$ cat config.mk
export PLATFORM = asap7
export DESIGN_NAME = jimbo_bus_if
export DESIGN_NICKNAME = d
export VERILOG_FILES = /design/src/rtl/jimbo_pkg.sv /design/src/rtl/jimbo_pin_mux.sv /design/src/rtl/jimbo_bus_if.sv
export SDC_FILE = /design/constraint.sdc
export NUM_CORES = 1
export LEC_CHECK = 0
export BUFFER_PORTS_ARGS = -buffer_cell BUFx2_ASAP7_75t_R
export CAP_MARGIN = 25
export CORE_MARGIN = 1.2
export CORE_UTILIZATION = 40
export CORNER = BC
export CTS_CLUSTER_DIAMETER = 50
export DETAILED_ROUTE_END_ITERATION = 10
export PLACE_DENSITY = 0.66
export SLEW_MARGIN = 25
export SYNTH_ARGS = -nofsm -noshare
export SYNTH_HDL_FRONTEND = slang
export SYNTH_HIERARCHICAL = 1
export SYNTH_MINIMUM_KEEP_SIZE = 0
export SYNTH_SLANG_ARGS = --single-unit
$ cat constraint.sdc
# times in ps, capacitances in fF
create_clock -name clk -period 410 [get_ports clk]
set_input_delay 20.5 -clock clk [delete_from_list [all_inputs] [get_ports clk]]
set_output_delay 20.5 -clock clk [all_outputs]
set_load 5 [all_outputs]
$ cat src/rtl/jimbo_pkg.sv
// Shared types and pin-map constants for the jimbo bus interface unit.
package jimbo_pkg;

  typedef enum logic [2:0] {
    IDLE,
    SETUP,
    ACCESS,
    HOLD,
    HALTED
  } bus_state_e;

  localparam int unsigned ADDR_W      = 11;
  localparam int unsigned DATA_W      = 4;
  localparam int unsigned ADDR_SPLIT  = 4;   // addr[3:0] rides on uio_out[7:4]
  localparam int unsigned UO_RW_BIT   = 7;
  localparam int unsigned UO_ADDR_MSB = 6;

  localparam logic [ADDR_W-1:0] HALT_ADDR_DEFAULT = 11'h7FF;

endpackage

$ cat src/rtl/jimbo_pin_mux.sv
// Packs registered bus state into the TinyTapeout pin vectors.
module jimbo_pin_mux
  import jimbo_pkg::*;
(
  input  logic              rw,
  input  logic [ADDR_W-1:0] addr,
  input  logic [DATA_W-1:0] wdata,
  input  logic              oe,
  output logic [7:0]        uo_out,
  output logic [7:0]        uio_out,
  output logic [7:0]        uio_oe
);

  always_comb begin
    uo_out                   = '0;
    uo_out[UO_RW_BIT]        = rw;
    uo_out[UO_ADDR_MSB:0]    = addr[ADDR_W-1:ADDR_SPLIT];
    uio_out                  = {addr[ADDR_SPLIT-1:0], wdata};
    uio_oe                   = {4'hF, {DATA_W{oe}}};
  end

endmodule

$ cat src/rtl/jimbo_bus_if.sv
// jimbo core <-> TinyTapeout multiplexed bus sequencer (SETUP/ACCESS/HOLD).
// Optional JIMBO_BUS_RDY_EN: ACCESS also waits for mem_rdy after the wait count.
module jimbo_bus_if
  import jimbo_pkg::*;
#(
  parameter int unsigned       WAIT_CYCLES = 0,
  parameter logic [ADDR_W-1:0] HALT_ADDR   = HALT_ADDR_DEFAULT
) (
  input  logic              clk,
  input  logic              rst_n,
  input  logic              req_valid,
  output logic              req_ready,
  input  logic              req_we,
  input  logic [ADDR_W-1:0] req_addr,
  input  logic [DATA_W-1:0] req_wdata,
  input  logic              halt,
  input  logic              mem_rdy,
  output logic              rsp_valid,
  output logic [DATA_W-1:0] rsp_rdata,
  input  logic [7:0]        uio_in,
  output logic [7:0]        uo_out,
  output logic [7:0]        uio_out,
  output logic [7:0]        uio_oe
);

  bus_state_e        state;
  logic              we_q;
  logic [ADDR_W-1:0] addr_q;
  logic [DATA_W-1:0] data_q;
  logic              rw_q;
  logic              oe_q;
  logic [3:0]        cnt_q;
  logic              access_done;
  logic [3:0]        unused_uio_hi;

  assign unused_uio_hi = uio_in[7:4];

`ifdef JIMBO_BUS_RDY_EN
  assign access_done = (cnt_q == '0) && mem_rdy;
`else
  logic unused_mem_rdy;
  assign unused_mem_rdy = mem_rdy;
  assign access_done    = (cnt_q == '0);
`endif

  always_ff @(posedge clk) begin
    if (!rst_n) begin
      state     <= IDLE;
      we_q      <= 1'b0;
      addr_q    <= '0;
      data_q    <= '0;
      rw_q      <= 1'b0;
      oe_q      <= 1'b0;
      cnt_q     <= '0;
      req_ready <= 1'b0;
      rsp_valid <= 1'b0;
      rsp_rdata <= '0;
    end else begin
      rsp_valid <= 1'b0;
      case (state)
        IDLE: begin
          if (halt) begin
            state     <= HALTED;
            addr_q    <= HALT_ADDR;
            rw_q      <= 1'b0;
            oe_q      <= 1'b0;
            req_ready <= 1'b0;
          end else if (req_valid && req_ready) begin
            state     <= SETUP;
            we_q      <= req_we;
            addr_q    <= req_addr;
            if (req_we) data_q <= req_wdata;
            oe_q      <= req_we;
            rw_q      <= 1'b0;
            req_ready <= 1'b0;
          end else begin
            req_ready <= 1'b1;
          end
        end
        SETUP: begin
          state <= ACCESS;
          rw_q  <= we_q;
          cnt_q <= 4'(WAIT_CYCLES);
        end
        ACCESS: begin
          if (access_done) begin
            state     <= HOLD;
            rw_q      <= 1'b0;
            rsp_valid <= 1'b1;
            if (!we_q) rsp_rdata <= uio_in[DATA_W-1:0];
          end else if (cnt_q != '0) begin
            cnt_q <= cnt_q - 4'd1;
          end
        end
        HOLD: begin
          // ready is withheld if halt is already up so the IDLE cycle only parks the bus
          state     <= IDLE;
          oe_q      <= 1'b0;
          req_ready <= ~halt;
        end
        HALTED: state <= HALTED;
        default: state <= IDLE;
      endcase
    end
  end

  jimbo_pin_mux u_pin_mux (
    .rw      (rw_q),
    .addr    (addr_q),
    .wdata   (data_q),
    .oe      (oe_q),
    .uo_out  (uo_out),
    .uio_out (uio_out),
    .uio_oe  (uio_oe)
  );

endmodule

==> run_results.csv, run 1 <==
group,metric,value,unit
clocking,postCtsSetupBuffers,0,
critical_path,critPathSlowestCell,"DFFHQNx1",
global_routing,grt_pass1_vias,1587,
clocking,path_clk_slew,25,ps
critical_path,worstPathArrival,256,ps
critical_path,path_buf_inv,0,
layout,n_antenna_cell,0,
layout,instances_no_fill,295,
drt,drtPass1Iterations,2,
floorplan,die_x,10.1,µm
clocking,cts_root_buf,"BUFx2",
clocking,cts_tree,"done",
critical_path,critPathRequiredTime,447,ps
global_routing,grt-ovfl-total,0,
placed_design,place_congestion,0.527,
drt,routedWlPerCell,1.51,µm
sta,tns,0,ps
critical_path,worstSetupStartpointType,"flop",
sta,final-hold-violation-count,0,
critical_path,crit_chain,"NAND3x1, OR5x1, NAND2x1, OA211x2",
sta,whs,12.7,ps
placed_design,dp_hpwl,324,µm
logic_synthesis,synth_warnings,33,
power_and_ir_drop,p_per_area,9930,nW/µm²
sta,drv_slew,0,
drt,drc_errors,0,
logic_synthesis,synth_area,23.9,µm²
global_routing,grt_use_total,0.0539,
clocking,cts_buffers,5,
critical_path,r2r_start,"state[1]$_SDFFE_PN0P_",
placed_design,port_buffers,49,
logic_synthesis,synth_cell_types,25,
hold_path,hp-class,"in2reg",
global_routing,grt_pass1_wl,705,µm
power_and_ir_drop,p_leak,16.5,nW
run,drv_cap,0,
drt,vias,1783,
critical_path,cp_top_family,"simple AND/OR/NAND/NOR gates",
sta,fmax,4.57,GHz
critical_path,cp_slowest_stage_delay,75,ps
drt,detail-route-antenna-nets,0,
clocking,htreeDepth,2,
sta,rsz0062_at_grt,"no",
outcome,status,"complete, no violations",
layout,fillers,314,
layout,drive_gt1_frac,0.372,
drt,wl,446,µm
clocking,clock_latency,38,ps
sta,worst_pin_slew,90.4,ps
logic_synthesis,yosys-top-cells-area,"DFFHQNx1 (38%), BUFx2 (11%), OR5x1 (6.3%), AND3x1 (6.2%), INVx1 (6.2%)",
critical_path,crit_start,"state[1]$_SDFFE_PN0P_",
sta,skew,3.64,ps
floorplan,row_count,28,
floorplan,fp.dieH,10.1,µm
drt,drt_first_iter_violations,18,
critical_path,worstPathMaxFanout,15,
logic_synthesis,synth_area_per_cell,0.114,µm²
floorplan,ios,59,
layout,nNetsFinal,267,
global_routing,grt_max_degree,32,
layout,areaGrowthSynthToFinish,17.1,%
floorplan,die_area,103,µm²
critical_path,critPathCaptureType,"flop",
clocking,clockBufferDepth,2,
logic_synthesis,ys_seq_area_frac,0.378,
critical_path,critical_path_class,"reg2reg",
sta,setup_viol_count_final,0,
sta,finalCritPeriodShare,0.533,
logic_synthesis,synth_top_area_share,0.378,
clocking,cts_resized,0,
logic_synthesis,netlist_instances,209,
logic_synthesis,synth_top_area_cell,"DFFHQNx1",
floorplan,core_area,58.0,µm²
layout,finalCoreUtilization,0.483,
placed_design,dpl.cell_count,279,
layout,final_cell_mix,"BUFx2 (62), INVx1 (34), DFFHQNx1 (31)",
layout,layout_commonest_cell,"BUFx2",
hold_path,min_from,"req_wdata[3]",
logic_synthesis,synth.ff_latch_count,31,
drt,vias_per_cell,6.04,
power_and_ir_drop,vdd_drop_max,3.49,mV
floorplan,start_util,0.413,
sta,relSlewSlack,0.718,
sta,min_period,219,ps
clocking,clkSinkCount,31,
-- cells in the mapped netlist (all sizes together) --
cell / number
TIEHI: 1
NAND2: 11
DFFHQN: 31
AOI211: 1
AND5: 2
AND2: 1
OA21: 7
AND3: 18
XOR2: 1
NOR2: 5
BUF: 38
NAND3: 2
AO21: 16
OR5: 13
OR2: 2
AOI21: 2
OR4: 1
INV: 35
OR3: 5
OA211: 11
AND4: 6
-- sequential cells by signal, summed over array words and instances (netlist names) --
register   flops
state          3
oe_q           1
rsp_rdata      4
rw_q           1
addr_q        11
cnt_q          4
rsp_valid      1
we_q           1
req_ready      1
data_q         4
-- where the power goes --
part,leakage (nW),switching (mW),internal [mW]
clock network,0.848,0.0426,0.0603
registers,5.04,0.00433,0.120
logic,10.6,0.0287,0.0222
-- cells by family (layout without fill, tap and decap cells) --
family | count (synthesis) | count (layout) | share of synthesized area
XOR/XNOR | 1 | 1 | 0.00670
AO/OA/AOI/OAI | 37 | 37 | 0.159
other | 1 | 4 | 0.00183
buffers and inverters | 73 | 100 | 0.184
AND/OR/NAND/NOR | 66 | 66 | 0.271
flip-flops | 31 | 31 | 0.378
-- final cells by class --
type | instances | area [µm²] | area share
Tap cell | 56 | 1.63 | 0.0583
Clock buffer | 8 | 1.04 | 0.0369
Timing Repair Buffer | 57 | 4.16 | 0.148
Multi-Input combinational cell | 104 | 10.4 | 0.373
Tie cell | 4 | 0.175 | 0.00624
Sequential cell | 31 | 9.04 | 0.323
Inverter | 35 | 1.55 | 0.0552
-- routing by layer --
layer	wire length, µm	part of all wire	global-route usage	vias to the layer above
M1	-	-	-	739
M2	180	0.40	0.120	905
M3	185	0.41	0.0918	104
M4	45	0.10	0.0246	35
M5	33	0.074	0.0293	0
M6	0	0	0	0
M7	0	0	0	-
-- stage by stage --
| stage | power, mW | worst slack, ps | instance area [µm²] |
|---|---|---|---|
| floorplan | 0.173 | 248 | 24.1 |
| global placement | 0.178 | 191 | 26.4 |
| detailed placement | 0.178 | 191 | 26.4 |
| CTS | 0.277 | 193 | 27.4 |
| global route | 0.285 | 185 | 28.0 |
| finish | 0.278 | 191 | 28.0 |
-- timing repair --
item | CTS | global route
endpoints found under the setup margin | 0 | 0
hold buffers | 0 | 8
endpoints found under the hold margin | 0 | 8
-- worst register-to-register path, stage by stage (launching register included) --
cell and delay, ps:
DFFHQNx1 75, NAND3x1 56, OR5x1 50, NAND2x1 10
OA211x2 27
-- final timing paths --
check,end,slack [ps],cells past startpoint
min,data_q[3]$_SDFFE_PN0P_,13,3
max,data_q[2]$_SDFFE_PN0P_,191,4
max reg2reg,data_q[2]$_SDFFE_PN0P_,191,4
min reg2reg,cnt_q[3]$_SDFFE_PN0P_,48,2
No activity file was read; power rests on OpenSTA's default activity.
==> inputs of run 2 (changes only) <==
--- a/config.mk
+++ b/config.mk
@@ -5,6 +5,7 @@
 export SDC_FILE = /design/constraint.sdc
 export NUM_CORES = 1
 export LEC_CHECK = 0
+export ABC_AREA = 1
 export BUFFER_PORTS_ARGS = -buffer_cell BUFx2_ASAP7_75t_R
 export CAP_MARGIN = 25
 export CORE_MARGIN = 1.2
@@ -12,7 +13,7 @@
 export CORNER = BC
 export CTS_CLUSTER_DIAMETER = 50
 export DETAILED_ROUTE_END_ITERATION = 10
-export PLACE_DENSITY = 0.66
+export PLACE_DENSITY = 0.65
 export SLEW_MARGIN = 25
 export SYNTH_ARGS = -nofsm -noshare
 export SYNTH_HDL_FRONTEND = slang
==> constraint.sdc (replaced) <==
# times in ps, capacitances in fF
create_clock -name clk -period 220 [get_ports clk]
set_input_delay 11 -clock clk [delete_from_list [all_inputs] [get_ports clk]]
set_output_delay 11 -clock clk [all_outputs]
set_load 5 [all_outputs]
==> run_results.csv, run 2 <==
group,metric,value,unit
logic_synthesis,ys_seq_area_frac,0.366,
sta,relSlewSlack,0.665,
layout,areaGrowthSynthToFinish,26.8,%
layout,finalCoreUtilization,0.533,
sta,whs,2.98,ps
logic_synthesis,yosys-top-cells-area,"DFFHQNx1 (37%), NOR2x1 (8.1%), AOI21x1 (8.0%), BUFx2 (8.0%), OAI21x1 (6.6%)",
layout,final_cell_mix,"BUFx2 (92), INVx1 (32), DFFHQNx1 (31)",
floorplan,core_area,58.8,µm²
sta,setup_slack,44.3,ps
power_and_ir_drop,p_clk_frac,0.257,
logic_synthesis,synth_top_area_cell,"DFFHQNx1",
clocking,postCtsSetupBuffers,0,
layout,drive_gt1_frac,0.469,
power_and_ir_drop,netSwitchingFraction,0.342,
layout,regMostFlops,"addr_q",
layout,nNetsFinal,303,
logic_synthesis,synth_most_common_cell,"INVx1",
clocking,cts_buffers,5,
logic_synthesis,synth_cell_types,28,
logic_synthesis,synth_area,24.7,µm²
drt,drtPass1Iterations,2,
drt,vias,1705,
drt,drt_first_iter_violations,22,
drt,m2_length,180,µm
critical_path,worstPathMaxFanout,8,
power_and_ir_drop,combPwrFrac,0.306,
logic_synthesis,synth.ff_latch_count,31,
power_and_ir_drop,p_int,386,µW
global_routing,grt_pass1_wl,711,µm
critical_path,critPathSlowestCell,"DFFHQNx1",
sta,setup_viol_count_final,0,
outcome,status,"complete, no violations",
power_and_ir_drop,p_leak,17.8,nW
placed_design,dp_hpwl,294,µm
placed_design,dp_worst_setup_slack,46.7,ps
drt,wl,411,µm
drt,detail-route-antenna-nets,0,
sta,tns,0,ps
drt,route.m4.wl,30,µm
floorplan,ios,59,
floorplan,die_area,105,µm²
sta,worst_pin_slew,107,ps
run,drv_cap,0,
layout,largest_reg_flops,11,
power_and_ir_drop,p_seq_frac,0.438,
clocking,htreeDepth,2,
global_routing,grt_max_degree,17,
global_routing,grt_use_total,0.0507,
floorplan,fp.dieH,10.3,µm
global_routing,grt-ovfl-total,0,
floorplan,die_x,10.3,µm
clocking,clock_latency,37,ps
drt,drc_errors,0,
logic_synthesis,synth_top_area_share,0.366,
critical_path,worstPathArrival,200,ps
critical_path,crit_chain,"NAND2x2, NOR2x2, INVx3, OAI21x1, INVx1, NAND2x1, AOI21x1",
placed_design,port_buffers,49,
sta,finalCritPeriodShare,0.798,
clocking,cts_root_buf,"BUFx2",
clocking,path_clk_slew,23,ps
power_and_ir_drop,p_per_area,18700,nW/µm²
drt,routedWlPerCell,1.24,µm
sta,drv_slew,0,
layout,fillers,336,
logic_synthesis,synth_warnings,33,
sta,min_period,176,ps
global_routing,grt_pass1_vias,1667,
drt,m3_length,174,µm
critical_path,critical_path_class,"reg2reg",
clocking,clockBufferDepth,2,
logic_synthesis,netlist_instances,207,
clocking,cts_tree,"done",
critical_path,cp_slowest_stage_delay,60,ps
power_and_ir_drop,switchingPower,201,µW
clocking,clkSinkCount,31,
hold_path,hp-class,"in2reg",
layout,layout_commonest_cell,"BUFx2",
floorplan,start_util,0.421,
logic_synthesis,async_reset_ff_frac,0,
critical_path,critPathRequiredTime,244,ps
floorplan,row_count,28,
sta,fmax,5.69,GHz
power_and_ir_drop,vdd_drop_max,3.24,mV
layout,n_antenna_cell,0,
sta,rsz0062_at_grt,"no",
sta,skew,3.41,ps
logic_synthesis,dominantRegCellSynth,"DFFHQNx1",
placed_design,place_congestion,0.505,
critical_path,worstSetupStartpointType,"flop",
logic_synthesis,synth_area_per_cell,0.119,µm²
critical_path,critPathCaptureType,"flop",
sta,final-hold-violation-count,0,
drt,vias_per_cell,5.15,
power_and_ir_drop,power,587,µW
logic_synthesis,synth_common_cells,"INVx1 (32), DFFHQNx1 (31), BUFx2 (27)",
==> run 2: changes by cell type in the layout (fill, tap and decap cells not counted), moves of 8 or more <==
| cell | delta |
|---|---|
| OAI21x1 | +14 |
| AND2x2 | +8 |
| AND3x1 | -16 |
| AOI21x1 | +15 |
| NOR2x1 | +18 |
| OA211x2 | -9 |
| OR5x1 | -13 |
| BUFx2 | +30 |
==> run 2: worst paths after layout <==
path	depth (start not counted)	endpoint	from	slack, ps
worst max-delay path	7	cnt_q[2]$_SDFFE_PN0P_	state[0]$_SDFFE_PN0P_	44
worst min-delay path	3	rsp_rdata[0]$_SDFFE_PN0P_	rst_n	3
worst max register to register	7	cnt_q[2]$_SDFFE_PN0P_	state[0]$_SDFFE_PN0P_	44
worst min register to register	1	cnt_q[0]$_SDFFE_PN0P_	cnt_q[0]$_SDFFE_PN0P_	42
==> run 2: cell type report <==
class | count | area (µm²) | share of cell area
inverters | 37 | 1.74 | 0.0553
tie cells | 4 | 0.175 | 0.00558
multi-input cells | 108 | 11.6 | 0.371
clock inverters | 1 | 0.0729 | 0.00232
well taps | 56 | 1.63 | 0.0521
repair buffers | 87 | 6.34 | 0.202
flip-flops and latches | 31 | 9.04 | 0.288
clock buffers | 7 | 0.714 | 0.0228
==> run 2: metrics by stage <==
stage               cell area (µm²)  std cells
detailed placement             27.8        285
floorplan                      24.9        210
finish                         31.4        331
CTS                            31.4        331
global route                   31.4        331
global placement               27.8        285
==> run 2: critical path, delay by kind of cell, from the launching register on <==
kind	cells	cell delay, ps
buf+inv	2	25
compound gates	2	30
simple gates	3	45
flops	1	60
==> run 2: kinds of logic (layout without fill, tap and decap cells) <==
group                  count (synthesis)  in the layout  synth area share
buffers and inverters                 67            132             0.162
and+or+nand+nor                       59             59             0.249
AOI/OAI and AO/OA                     49             49             0.222
DFF                                   31             31             0.366
other                                  1              4           0.00177
==> run 2: repair_timing <==
action / in CTS / in global routing
gates resized for setup: 0 / 0
hold endpoints to repair: 19 / 0
hold buffers: 38 / 0
==> run 2: power groups by stage <==
| stage | Clock [mW] | Sequential, mW | Combinational (mW) |
|---|---|---|---|
| after global routing | 0.158 | 0.259 | 0.188 |
| after CTS | 0.153 | 0.257 | 0.181 |
| after floorplan | 0 | 0.264 | 0.148 |
| after global placement | 0 | 0.265 | 0.165 |
| final | 0.151 | 0.257 | 0.179 |
| after detailed placement | 0 | 0.265 | 0.166 |
==> run 2: routing by layer <==
layer  up-vias  track usage  part of all wire
M1         742            -                 -
M2         863        0.113              0.44
M3          75       0.0878              0.42
M4          25       0.0216             0.073
M5           0       0.0278             0.061
M6           0            0                 0
M7           -            0                 0
